## src/rtl/frame_reader_if.sv

```systemverilog
// rtl/frame_reader_if.sv - pixel stream handshake bundle between frame_reader and its consumer
interface frame_reader_if #(
  parameter int V = 8
) ();
  logic [V-1:0] px_data;
  logic         px_valid;
  logic         px_ready;
  logic         px_eol;
  logic         px_eof;

  modport master (output px_data, px_valid, px_eol, px_eof, input px_ready);
  modport slave  (input px_data, px_valid, px_eol, px_eof, output px_ready);
endinterface

```

## src/rtl/frame_reader.sv

```systemverilog
// rtl/frame_reader.sv - reads one raster frame from single-port pixel RAM into a valid/ready pixel stream
module frame_reader #(
  parameter int V = 8,
  parameter int W = 320,
  parameter int H = 240,
  parameter int A = 20
) (
  input  logic           clk_i,
  input  logic           rst_ni,
  input  logic           start_i,
  output logic           ram_we_o,
  output logic [A-1:0]   ram_addr_o,
  input  logic [V-1:0]   ram_data_i,
  frame_reader_if.master px,
  output logic           busy_o,
  output logic           done_o
);

  localparam int XW = (W > 1) ? $clog2(W) : 1;
  localparam int YW = (H > 1) ? $clog2(H) : 1;
  localparam logic [A-1:0]  LAST_ADDR = A'(W * H - 1);
  localparam logic [XW-1:0] X_LAST    = XW'(W - 1);
  localparam logic [YW-1:0] Y_LAST    = YW'(H - 1);

  typedef enum logic [1:0] {S_IDLE, S_ISSUE, S_DRAIN} state_e;

  state_e         state_q, state_d;
  logic [A-1:0]   rd_cnt_q, rd_cnt_d;
  logic [A-1:0]   addr_q, addr_d;
  logic [XW-1:0]  x_q, x_d;
  logic [YW-1:0]  y_q, y_d;
  logic           inf_q, inf_d;
  logic           inf_eol_q, inf_eol_d;
  logic           inf_eof_q, inf_eof_d;
  logic [V-1:0]   buf_data_q [2];
  logic [V-1:0]   buf_data_d [2];
  logic [1:0]     buf_eol_q, buf_eol_d;
  logic [1:0]     buf_eof_q, buf_eof_d;
  logic           head_q, head_d;
  logic [1:0]     cnt_q, cnt_d;
  logic           done_q, done_d;

  logic           issue;
  logic           pop;
  logic           wr_idx;
  logic [2:0]     occ;

  assign pop    = (cnt_q != 2'd0) && px.px_ready;
  assign wr_idx = head_q ^ cnt_q[0];
  assign occ    = {1'b0, cnt_q} + {2'b00, inf_q};

  always_comb begin
    state_d    = state_q;
    rd_cnt_d   = rd_cnt_q;
    addr_d     = addr_q;
    x_d        = x_q;
    y_d        = y_q;
    inf_d      = 1'b0;
    inf_eol_d  = inf_eol_q;
    inf_eof_d  = inf_eof_q;
    buf_data_d = buf_data_q;
    buf_eol_d  = buf_eol_q;
    buf_eof_d  = buf_eof_q;
    done_d     = 1'b0;
    issue      = 1'b0;

    case (state_q)
      S_IDLE: begin
        if (start_i) begin
          state_d  = S_ISSUE;
          rd_cnt_d = '0;
          x_d      = '0;
          y_d      = '0;
        end
      end
      // A pop this cycle frees a slot, so the credit check counts it in advance.
      S_ISSUE: issue = (occ < (3'd2 + {2'b00, pop}));
      S_DRAIN: begin
        if (pop && (cnt_q == 2'd1) && !inf_q) begin
          done_d  = 1'b1;
          state_d = S_IDLE;
        end
      end
      default: state_d = S_IDLE;
    endcase

    if (issue) begin
      addr_d    = rd_cnt_q;
      inf_d     = 1'b1;
      inf_eol_d = (x_q == X_LAST);
      inf_eof_d = (rd_cnt_q == LAST_ADDR);
      if (rd_cnt_q == LAST_ADDR) begin
        state_d = S_DRAIN;
      end else begin
        rd_cnt_d = rd_cnt_q + A'(1);
      end
      if (x_q == X_LAST) begin
        x_d = '0;
        if (y_q != Y_LAST) y_d = y_q + YW'(1);
      end else begin
        x_d = x_q + XW'(1);
      end
    end

    // RAM word for the previous cycle's address lands behind any entry still queued.
    if (inf_q) begin
      buf_data_d[wr_idx] = ram_data_i;
      buf_eol_d[wr_idx]  = inf_eol_q;
      buf_eof_d[wr_idx]  = inf_eof_q;
    end

    cnt_d  = cnt_q + {1'b0, inf_q} - {1'b0, pop};
    head_d = head_q ^ pop;
  end

  always_ff @(posedge clk_i or negedge rst_ni) begin
    if (!rst_ni) begin
      state_q       <= S_IDLE;
      rd_cnt_q      <= '0;
      addr_q        <= '0;
      x_q           <= '0;
      y_q           <= '0;
      inf_q         <= 1'b0;
      inf_eol_q     <= 1'b0;
      inf_eof_q     <= 1'b0;
      buf_data_q[0] <= '0;
      buf_data_q[1] <= '0;
      buf_eol_q     <= '0;
      buf_eof_q     <= '0;
      head_q        <= 1'b0;
      cnt_q         <= '0;
      done_q        <= 1'b0;
    end else begin
      state_q    <= state_d;
      rd_cnt_q   <= rd_cnt_d;
      addr_q     <= addr_d;
      x_q        <= x_d;
      y_q        <= y_d;
      inf_q      <= inf_d;
      inf_eol_q  <= inf_eol_d;
      inf_eof_q  <= inf_eof_d;
      buf_data_q <= buf_data_d;
      buf_eol_q  <= buf_eol_d;
      buf_eof_q  <= buf_eof_d;
      head_q     <= head_d;
      cnt_q      <= cnt_d;
      done_q     <= done_d;
    end
  end

  // The address being read shows combinationally; otherwise the last issued one is held.
  assign ram_addr_o  = issue ? rd_cnt_q : addr_q;
  assign ram_we_o    = 1'b0;
  assign px.px_valid = (cnt_q != 2'd0);
  assign px.px_data  = buf_data_q[head_q];
  assign px.px_eol   = px.px_valid & buf_eol_q[head_q];
  assign px.px_eof   = px.px_valid & buf_eof_q[head_q];
  assign busy_o      = (state_q != S_IDLE);
  assign done_o      = done_q;

endmodule

```

## src/flat_wrapper.sv

```systemverilog
// flat-port wrapper written by rule: the top's interface ports become plain ports
module frame_reader_flat 
#(
  parameter int V = 8,
  parameter int W = 320,
  parameter int H = 240,
  parameter int A = 20
)
  (clk_i, rst_ni, start_i, ram_we_o, ram_addr_o, ram_data_i, busy_o, done_o, px_px_data, px_px_valid, px_px_eol, px_px_eof, px_px_ready);
  frame_reader_if #(.V(V)) px_i ();
  input  logic clk_i;
  input  logic rst_ni;
  input  logic start_i;
  output logic ram_we_o;
  output logic [A-1:0] ram_addr_o;
  input  logic [V-1:0] ram_data_i;
  output logic busy_o;
  output logic done_o;
  output wire logic [$bits(px_i.px_data)-1:0] px_px_data;
  output wire logic [$bits(px_i.px_valid)-1:0] px_px_valid;
  output wire logic [$bits(px_i.px_eol)-1:0] px_px_eol;
  output wire logic [$bits(px_i.px_eof)-1:0] px_px_eof;
  input wire logic [$bits(px_i.px_ready)-1:0] px_px_ready;
  assign px_px_data = px_i.px_data;
  assign px_px_valid = px_i.px_valid;
  assign px_px_eol = px_i.px_eol;
  assign px_px_eof = px_i.px_eof;
  assign px_i.px_ready = px_px_ready;
  frame_reader #(.V(V), .W(W), .H(H), .A(A)) u_core (.clk_i(clk_i), .rst_ni(rst_ni), .start_i(start_i), .ram_we_o(ram_we_o), .ram_addr_o(ram_addr_o), .ram_data_i(ram_data_i), .px(px_i), .busy_o(busy_o), .done_o(done_o));
endmodule
```

## config.mk

```make
export PLATFORM = ihp-sg13g2
export DESIGN_NAME = frame_reader_flat
export DESIGN_NICKNAME = d
export VERILOG_FILES = /design/src/rtl/frame_reader_if.sv /design/src/rtl/frame_reader.sv /design/src/flat_wrapper.sv
export SDC_FILE = /design/constraint.sdc
export NUM_CORES = 1
export LEC_CHECK = 0
export ABC_AREA = 1
export BUFFER_PORTS_ARGS = -buffer_cell sg13g2_buf_2
export CORE_ASPECT_RATIO = 0.6
export CORE_UTILIZATION = 62
export CTS_CLUSTER_SIZE = 7
export DETAILED_ROUTE_END_ITERATION = 10
export MAX_ROUTING_LAYER = Metal4
export PLACE_DENSITY = 0.87
export SLEW_MARGIN = 20
export SYNTH_ARGS = -nofsm -noshare
export SYNTH_HDL_FRONTEND = slang
export SYNTH_SLANG_ARGS = --single-unit
```

## constraint.sdc

```tcl
create_clock -name clk_i -period 3.1 [get_ports clk_i]
set_input_delay 0.62 -clock clk_i [delete_from_list [all_inputs] [get_ports clk_i]]
set_output_delay 0.62 -clock clk_i [all_outputs]
set_load 0.02 [all_outputs]
```

### Word level (Yosys, flattened, before mapping)

Cells that the tools add are included.

* bits in registers: 78
* input bits: 12
* logic and storage cells: 82

* reductions and logical operators: 12
* magnitude comparators: 7
* eq/ne operators: 5
* multiplexer cells: 32
* $add $sub $neg: 6
* bitwise logic cells: 6

Operators with widths (count)
* $mux W20: 5
* $mux W9: 4
* $mux W8: 4
* $add A20 B1 Y20 const B: 1
* $eq A20 B17 Y1 const B: 1
* $bwmux W16: 1
* $add A9 B1 Y9 const B: 1
* $eq A9 B9 Y1 const B: 1
* $mux W1: 9
* $demux W8 S1: 1
* $mux W2: 4
* $reduce_bool A2 Y1: 4
* $pmux W2 S3: 1
* $logic_and A1 B1 Y1: 5
* $bwmux W2: 2
* $eq A2 B1 Y1 const B: 2
* $ge A2 B2 Y1 const B: 2
* $lt A1 B2 Y1 const B: 2
* $not A1 Y2: 2
* $add A2 B1 Y3: 1
* $add A2 B1 Y3 const A: 1
* $lt A3 B3 Y1: 1
* $add A2 B1 Y2: 1
* $and A1 B1 Y1: 2
* other kinds (9): 10

### Logic depth before layout (Yosys ltp)

Gate-level depths: netlist of the first run.

* depth in word-level cells: 8
* depth in mapped cells: 12
* depth with buffers taken out: 12

### Worst setup path before layout of the first run

OpenSTA, ideal clock, no wires.

* kind: input to output
* start point: input px_px_ready
* end point: output ram_addr_o[10]
* cell stages on the path: 6
* arrival: 1.387 ns
* required time: 2.480 ns
* setup slack: 1.093 ns
* cell sequence: nand2b_1 > nand2_1 > buf_4 > buf_1 > buf_1 > o21ai_1

* longest elaborated chain between the ends: 5

Ends and longest elaborated chain
* start: declaration: RTL line flat_wrapper.sv:23 `input wire logic [$bits(px_i.px_ready)-1:0] px_px_ready;`
* $logic_and A1 B1 Y1: RTL line frame_reader.sv:48 `assign pop = (cnt_q != 2'd0) && px.px_ready;`
* $add A2 B1 Y3: RTL line frame_reader.sv:77 `S_ISSUE: issue = (occ < (3'd2 + {2'b00, pop}));`
* $lt A3 B3 Y1: RTL line frame_reader.sv:77
* $mux W1: RTL line frame_reader.sv:67 `case (state_q)`
* $mux W20: RTL line frame_reader.sv:152 `assign ram_addr_o = issue ? rd_cnt_q : addr_q;`
* end: declaration: RTL line flat_wrapper.sv:15 `output logic [A-1:0] ram_addr_o;`

Every way passes these cells.

### Worst setup path in the final report of the first run

* start point: register u_core.cnt_q[0]
* end point: output ram_addr_o[11]

* longest elaborated chain between the ends: 6

Ends and longest elaborated chain
* start: declaration: RTL line frame_reader.sv:40 `logic [1:0] cnt_q, cnt_d;`
* start signal: assignment: RTL line frame_reader.sv:146 `cnt_q <= cnt_d;`
* $reduce_bool A2 Y1: RTL line frame_reader.sv:48
* $logic_and A1 B1 Y1: RTL line frame_reader.sv:48
* $add A2 B1 Y3: RTL line frame_reader.sv:77
* $lt A3 B3 Y1 *: RTL line frame_reader.sv:77
* $mux W1 *: RTL line frame_reader.sv:67
* $mux W20 *: RTL line frame_reader.sv:152

Mark *: on every way between the ends. The rest lies on a longest branch, timed or not.

==> metrics.md, run 1 <==
| Metric | Value |
|---|---|
| Most common cell after layout, fill and taps aside | `sg13g2_dfrbpq_1` |
| Drt initial violations | `161` |
| Result of the run | `complete, but fails checks` |
| Max-fanout violation count | `1` |
| Port-buffer cells | `44` |
| Number of gates resized after cts | `0` |
| Fraction of final layout cells with drive strength greater than 1 | `roughly 15%` |
| Post-route fraction of the period consumed by the critical path | `between 70% and 80%` |
| Total Power | `3538 uW` |
| TritonCTS clock tree | `built` |
| Post-Syn Instances | `between 400 and 500` |
| Total of flip-flops plus latches after synthesis | `78` |
| Normalized max-slew margin | `86.89%` |
| Pin count of the biggest net entering global routing | `17` |
| Highest-count cells in the layout ignoring fill and taps | `78 x sg13g2_dfrbpq_1, 66 x sg13g2_nand2_1, 62 x sg13g2_inv_1` |
| Wirelength, routed | `roughly 12000 um` |
| Nets | `about 500` |
| Clock-pin slew of the registers on the worst-case setup and hold paths | `around 0.03 ns` |
| Total number of H-tree levels | `4` |
| Worst-margin pin slew | `between 0.3 and 0.4 ns` |
| Setup slack after layout | `0.7691 ns` |
| Largest delay contributor family on the critical path | `buffers and inverters` |
| Number of clock sinks seen by CTS | `78` |
| Count of inserted tapcells | `0` |
| Boundary Pins | `46` |
| Clock Power Share | `18.2%` |
| Cell type with the highest occurrence count on the critical path | `sg13g2_buf_1` |
| Synthesized area | `0.006572 mm^2` |
| Crit path kind | `reg -> out` |
| PwrDens | `about 470 mW/mm^2` |
| Aggregate global-route resource usage | `about an eighth` |
| Kind of start point of the critical path | `flip-flop` |
| Period minus WS final | `around 2.3 ns` |
| Detailed-route wire length per cell | `between 20 and 25 um` |
| Failing checks | `fanout limit` |
| Peak supply drop | `~9.8 mV` |
| Fraction of power spent switching nets | `between 20% and 30%` |
| Placed wire-length estimate | `roughly 8900 um` |
| Timing-limited maximum frequency | `around 0.43 GHz` |
| Area growth from synthesis to layout | `13.64%` |
| Clk_skew | `approximately 0.0055 ns` |
| Worst skew pair latency | `between 0.3 and 0.4 ns` |
| Post-route DRC | `0` |
| Hold_ws | `approximately 0.28 ns` |
| Count of unique library cells instantiated by Yosys | `27` |
| Portion of total power attributed to sequential cells | `between 50% and 60%` |
| Maximum clock path buffer count | `2` |
| Switching component of the power | `approximately 1000 uW` |
| Min-Delay Path Class | `reg -> reg` |
| Number of cells after detailed placement | `approximately 460` |
| Cell-by-cell trace of the critical path | `inv_2 -> a21oi_1 -> nor3_1 -> nand2_1 -> buf_1 -> buf_1 -> nor2_1 -> a21o_1 -> buf_2` |
| Master of the slowest instance on the critical path | `sg13g2_nand2_1` |
| Setup-violating endpoint count in the final report | `0` |
| Post-route insts no fill | `between 400 and 500` |
| CP max FO | `8` |
| Cell at the root of the clock tree | `sg13g2_buf_4` |
| Max cap viols | `0` |
| Full die area | `approximately 0.019 mm^2` |
| Endpoint type of the worst setup path | `output port` |
| First-pass iteration count of the detailed router | `4` |
| Delay of the slowest cell on the worst path | `around 0.21 ns` |
| Via count of the routed design | `about 3000` |
| Number of buffers created by CTS | `17` |
| Overflow after GRT | `0` |
| Number of buffers and inverters on the critical path | `4` |
| Internal power | `about 2500 uW` |
| Cell leakage power | `around 0.21 uW` |
| Count of antenna diodes in the layout | `0` |
| Vias in the first global route | `between 3000 and 4000` |
| DIE WIDTH | `around 170 um` |
| Arrival @ worst endpoint | `~1.7 ns` |
| Final weighted congestion in routability-driven placement | `about 0.57` |
| Post-Place Worst Slack | `0.8505 ns` |
| Synth warn | `1` |
| Post-DR vias/cell | `slightly above 6` |
| Number of rows in the core area | `20` |
| Hold Vio Cnt, Final | `0` |
| Die Y | `approximately 110 um` |
| Per-instance average area after synthesis | `about 16 um^2` |
| Number of post-CTS setup repair buffers | `0` |
| Count of final max-slew check failures | `0` |
| Worst endpoint required time | `approximately 2.5 ns` |
| Quantity of hold-fixing buffers added after cts | `0` |
| Sequential area share after synthesis | `58.15%` |
| Number of nets in the synthesized netlist | `roughly 420` |
| Placeable core region | `~0.010 mm^2` |
| Antenna violations before repair | `0` |
| Antenna-violating nets left | `0` |
| Logic gate share of total power | `around 29%` |
| Starting density of the core | `between 60% and 70%` |
| Sum of negative setup slack | `0 ns` |
| Wire length of the first global-routing pass | `about 19000 um` |
| Setup repair after global routing missed its margin | `no` |
-- synth_stat cells --
cell type,number,area (um^2)
sg13g2_buf_4,1,14.52
sg13g2_nand3_1,21,190.5
sg13g2_buf_1,12,87.09
sg13g2_xnor2_1,8,116.1
sg13g2_nor2_2,2,21.77
sg13g2_a21o_1,2,25.40
sg13g2_dfrbpq_1,78,3821
sg13g2_a22oi_1,5,54.24
sg13g2_o21ai_1,44,399.2
sg13g2_nand2b_1,3,27.22
sg13g2_nor2_1,38,275.8
sg13g2_nand3b_1,1,12.70
sg13g2_inv_1,60,326.6
sg13g2_nor2b_1,2,18.14
sg13g2_nand2_1,66,479.0
sg13g2_tielo,1,7.258
sg13g2_nor3_2,4,65.32
sg13g2_nand2_2,1,10.89
sg13g2_mux2_2,1,19.96
sg13g2_inv_2,3,21.77
sg13g2_mux2_1,8,145.2
sg13g2_nor4_1,4,43.55
sg13g2_a21oi_1,24,217.7
sg13g2_nor3_1,5,45.36
sg13g2_nand4_1,8,87.09
sg13g2_and2_1,1,9.072
sg13g2_a221oi_1,2,29.03
-- final cells by class --
| type | instances | area (um^2) |
|---|---|---|
| fillers | 402 | 2547 |
| multi-input cells | 250 | 2293 |
| clock inverters | 2 | 10.89 |
| clock buffers | 17 | 391.9 |
| inverters | 63 | 348.4 |
| repair buffers | 71 | 595.1 |
| flip-flops and latches | 78 | 3821 |
| tie cells | 1 | 7.258 |
-- per-stage QoR --
step           instance area [um^2]  utilization (%)
3_5_place_dp                   7065            70.54
3_3_place_gp                   7065            70.54
6_report                       7468            74.57
2_1_floorplan                  6572                -
5_1_grt                        7468            74.57
4_1_cts                        7468            74.57
-- power by group through the flow --
stage	logic [uW]	registers, uW	clock network, uW
after global placement	991	1860	0
after floorplan	704	1840	0
after detailed placement	1030	1870	0
final	1040	1860	643
after global routing	1150	1880	692
after CTS	1040	1860	649
-- path summary, 6_finish.rpt --
| check | start | endpoint | slack [ns] | cells past startpoint |
|---|---|---|---|---|
| max in group asynchronous | rst_ni | u_core.addr_q[7]$_DFF_PN0_ | 1.85 | 4 |
| setup / recovery | u_core.cnt_q[0]$_DFF_PN0_ | ram_addr_o[11] | 0.77 | 9 |
| min in group asynchronous | rst_ni | u_core.x_q[2]$_DFFE_PN0P_ | 0.51 | 1 |
| setup reg to reg | u_core.cnt_q[0]$_DFF_PN0_ | u_core.rd_cnt_q[19]$_DFF_PN0_ | 1.30 | 12 |
| hold reg to reg | u_core.state_q[0]$_DFF_PN0_ | u_core.done_o$_DFF_PN0_ | 0.28 | 1 |
| hold / removal | u_core.state_q[0]$_DFF_PN0_ | u_core.done_o$_DFF_PN0_ | 0.28 | 1 |
-- registers in the layout (all words and copies together) (netlist names) --
signal,count
u_core.inf_eof_q,1
u_core.inf_q,1
u_core.addr_q,20
u_core.rd_cnt_q,20
u_core.buf_eof_q,2
u_core.done_o,1
u_core.head_q,1
u_core.state_q,2
u_core.inf_eol_q,1
u_core.x_q,9
u_core.buf_eol_q,2
u_core.buf_data_q,16
u_core.cnt_q,2
-- metal layers --
metal | vias to the layer above | wire [um] | global-route usage [%]
Metal4 | 0 | 591 | 0.1761
Metal1 | 1532 | - | -
Metal5 | - | 0 | -
Metal2 | 1339 | 5877 | 22.31
Metal3 | 126 | 5335 | 13.78
-- cells by family after synthesis --
group	after synthesis	synth area share, %
AND/OR/NAND/NOR	156	19.58
other	1	0.1104
flip-flops	78	58.15
multiplexers	9	2.512
XOR/XNOR	8	1.767
AO/OA/AOI/OAI	77	11.04
buffers and inverters	76	6.847
No activity file was read; power rests on OpenSTA's default activity.
==> inputs of run 2 (changes only) <==
--- a/config.mk
+++ b/config.mk
@@ -8,11 +8,11 @@
 export ABC_AREA = 1
 export BUFFER_PORTS_ARGS = -buffer_cell sg13g2_buf_2
 export CORE_ASPECT_RATIO = 0.6
-export CORE_UTILIZATION = 62
+export CORE_UTILIZATION = 57
 export CTS_CLUSTER_SIZE = 7
 export DETAILED_ROUTE_END_ITERATION = 10
 export MAX_ROUTING_LAYER = Metal4
-export PLACE_DENSITY = 0.87
+export PLACE_DENSITY = 0.81
 export SLEW_MARGIN = 20
 export SYNTH_ARGS = -nofsm -noshare
 export SYNTH_HDL_FRONTEND = slang
==> constraint.sdc (replaced) <==
create_clock -name clk_i -period 2.18 [get_ports clk_i]
set_input_delay 0.436 -clock clk_i [delete_from_list [all_inputs] [get_ports clk_i]]
set_output_delay 0.436 -clock clk_i [all_outputs]
set_load 0.02 [all_outputs]
==> metrics.md, run 2 (synthesis results as in run 1) <==
| Metric | Value |
|---|---|
| Antenna-violating nets left | `0 (unchanged)` |
| Full die area | `0.02052 mm^2 (+6.5%)` |
| Endpoint type of the worst setup path | `output port` |
| Min-Delay Path Class | `in -> reg` |
| Hold_ws | `0.2706 ns (-0.01340 ns)` |
| Clock-pin slew of the registers on the worst-case setup and hold paths | `0.03 ns (about the same)` |
| Timing-limited maximum frequency | `~0.51 GHz` |
| First-pass iteration count of the detailed router | `5 (+1)` |
| Cell-by-cell trace of the critical path | `inv_2 -> o21ai_1 -> nand2b_1 -> nand2_1 -> buf_1 -> buf_1 -> nand2_1 -> o21ai_1 -> buf_2` |
| Post-route insts no fill | `485 (+0.62%)` |
| PwrDens | `670.6 mW/mm^2 (+42%)` |
| Starting density of the core | `59.89% (-5.7 points)` |
| Kind of start point of the critical path | `flip-flop` |
| Worst-case register-to-register setup slack | `0.54 ns (-0.76 ns)` |
| Clk_skew | `0.007132 ns (+0.001645 ns)` |
| Most common cell after layout, fill and taps aside | `sg13g2_dfrbpq_1` |
| Antenna violations before repair | `0 (unchanged)` |
| Detailed-route wire length per cell | `23.26 um (-5.0%)` |
| Worst-margin pin slew | `0.3758 ns (+0.04704 ns)` |
| Registers with the most flip-flops | `u_core.addr_q: 20 flops, u_core.rd_cnt_q: 20 flops, u_core.buf_data_q: 16 flops` |
| Via count of the routed design | `2939 (-1.9%)` |
| Fraction of final layout cells with drive strength greater than 1 | `15.26% (+0.32 points)` |
| Setup repair after global routing missed its margin | `no` |
| Failing checks | `fanout limit` |
| Hold depth | `3 (+2)` |
| Number of cells on the worst reg-to-reg path | `7 (-5)` |
| Number of post-CTS setup repair buffers | `0 (unchanged)` |
| Die Y | `118.2 um (+3.0%)` |
| Number of inserted filler cells in the final layout | `521 (+30%)` |
| Master of the slowest instance on the critical path | `sg13g2_dfrbpq_1` |
| Sum of negative setup slack | `0 ns (unchanged)` |
| Max-fanout violation count | `1 (unchanged)` |
| Drt initial violations | `131 (-19%)` |
| Worst skew pair latency | `0.33 ns (about the same)` |
| Sum of routed wire segments on Metal2 | `5718 um (-2.7%)` |
| Total Power | `5025 uW (+42%)` |
| Vias in the first global route | `3039 (-2.0%)` |
| Total number of H-tree levels | `4 (unchanged)` |
| Aggregate global-route resource usage | `10.79% (-1.5 points)` |
| Metal3 WL | `5312 um (-0.43%)` |
| Overflow after GRT | `0 (unchanged)` |
| Number of gates resized after cts | `0 (unchanged)` |
| Normalized max-slew margin | `85.01% (-1.9 points)` |
| Arrival @ worst endpoint | `1.53 ns (-0.18 ns)` |
| DIE WIDTH | `173.6 um (+3.4%)` |
| Placeable core region | `0.01097 mm^2 (+9.6%)` |
| Number of buffers created by CTS | `17 (unchanged)` |
| Cell at the root of the clock tree | `sg13g2_buf_4` |
| Count of inserted tapcells | `0 (unchanged)` |
| Delay of the slowest cell on the worst path | `0.21 ns (about the same)` |
| CP max FO | `8 (unchanged)` |
| Worst endpoint required time | `1.74 ns (-0.74 ns)` |
| Number of clock sinks seen by CTS | `78 (unchanged)` |
| Highest-count cells in the layout ignoring fill and taps | `78 x sg13g2_dfrbpq_1, 66 x sg13g2_nand2_1, 62 x sg13g2_inv_1` |
| Cell leakage power | `0.2599 uW (+24%)` |
| Pin count of the biggest net entering global routing | `17 (unchanged)` |
| Post-DR vias/cell | `6.060 (-2.5%)` |
| Period minus WS final | `roughly 2 ns` |
| Number of cells after detailed placement | `466 (+0.65%)` |
| Crit path kind | `reg -> out` |
| Quantity of hold-fixing buffers added after cts | `0 (unchanged)` |
| Setup-violating endpoint count in the final report | `0 (unchanged)` |
| Maximum clock path buffer count | `2 (unchanged)` |
| Length of routed Metal4 wiring | `248 um (-58%)` |
| Hold Vio Cnt, Final | `0 (unchanged)` |
| Count of antenna diodes in the layout | `0 (unchanged)` |
| Final weighted congestion in routability-driven placement | `0.5875 (+2.9%)` |
| TritonCTS clock tree | `built` |
| Port-buffer cells | `44 (unchanged)` |
| Placed wire-length estimate | `8823 um (-1.2%)` |
| Count of final max-slew check failures | `0 (unchanged)` |
| Number of rows in the core area | `21 (+5.0%)` |
| Boundary Pins | `46 (unchanged)` |
| Nets | `497 (+0.61%)` |
| Post-route DRC | `0 (unchanged)` |
| Wire length of the first global-routing pass | `18430 um (-2.6%)` |
| Max cap viols | `0 (unchanged)` |
| Post-route fraction of the period consumed by the critical path | `between 90 and 100%` |
| Result of the run | `complete, but fails checks` |
| Wirelength, routed | `11280 um (-4.4%)` |
| Area growth from synthesis to layout | `14.03%` |
| Peak supply drop | `8.534 mV (-13%)` |
run 2: layer usage:
metal	vias to the layer above	part of all wire (%)	GRT usage, %
Metal4	0	2.2	0
Metal3	60	47	13.31
Metal1	1538	-	-
Metal2	1341	51	18.18
Metal5	-	0	-
run 2: per-stage QoR:
| stage | area (um^2) | util (%) | worst slack [ns] |
|---|---|---|---|
| after floorplan | 6572 | - | 0.5415 |
| after global placement | 7089 | 64.60 | 0.4613 |
| after detailed placement | 7089 | 64.60 | 0.4018 |
| after CTS | 7492 | 68.27 | 0.1586 |
| after global routing | 7493 | 68.29 | 0.01234 |
| final | 7493 | 68.29 | 0.2094 |
run 2: final timing paths:
path                                                     to                          from
setup / recovery                             ram_addr_o[10]     u_core.cnt_q[0]$_DFF_PN0_
hold / removal             u_core.buf_data_q[5]$_DFFE_PN0P_                 ram_data_i[5]
setup reg to reg              u_core.rd_cnt_q[18]$_DFF_PN0_  u_core.rd_cnt_q[0]$_DFF_PN0_
hold reg to reg                     u_core.done_o$_DFF_PN0_   u_core.state_q[0]$_DFF_PN0_
max in group asynchronous        u_core.addr_q[9]$_DFF_PN0_                        rst_ni
min in group asynchronous     u_core.rd_cnt_q[15]$_DFF_PN0_                        rst_ni
run 2: cell type report:
| cell class | instances | area [um^2] | share of cell area (%) |
|---|---|---|---|
| sequential | 78 | 3821 | 50.99 |
| multi-input combinational | 250 | 2293 | 30.61 |
| timing repair buffer | 74 | 620.5 | 8.281 |
| clock buffer | 17 | 391.9 | 5.230 |
| inverter | 63 | 348.4 | 4.649 |
| clock inverter | 2 | 10.89 | 0.1453 |
| tie | 1 | 7.258 | 0.09685 |
run 2: worst max-delay path: cells and delay by family, from the launching register on:
kind            cells  cell delay [ns]
compound gates      2             0.17
buf+inv             4             0.58
flops               1             0.21
simple gates        3             0.24
run 2: where the power goes:
| group | internal, uW | switching, uW | total [uW] |
|---|---|---|---|
| Combinational | 531 | 947 | 1480 |
| Sequential | 2520 | 116 | 2630 |
| Clock | 555 | 360 | 916 |
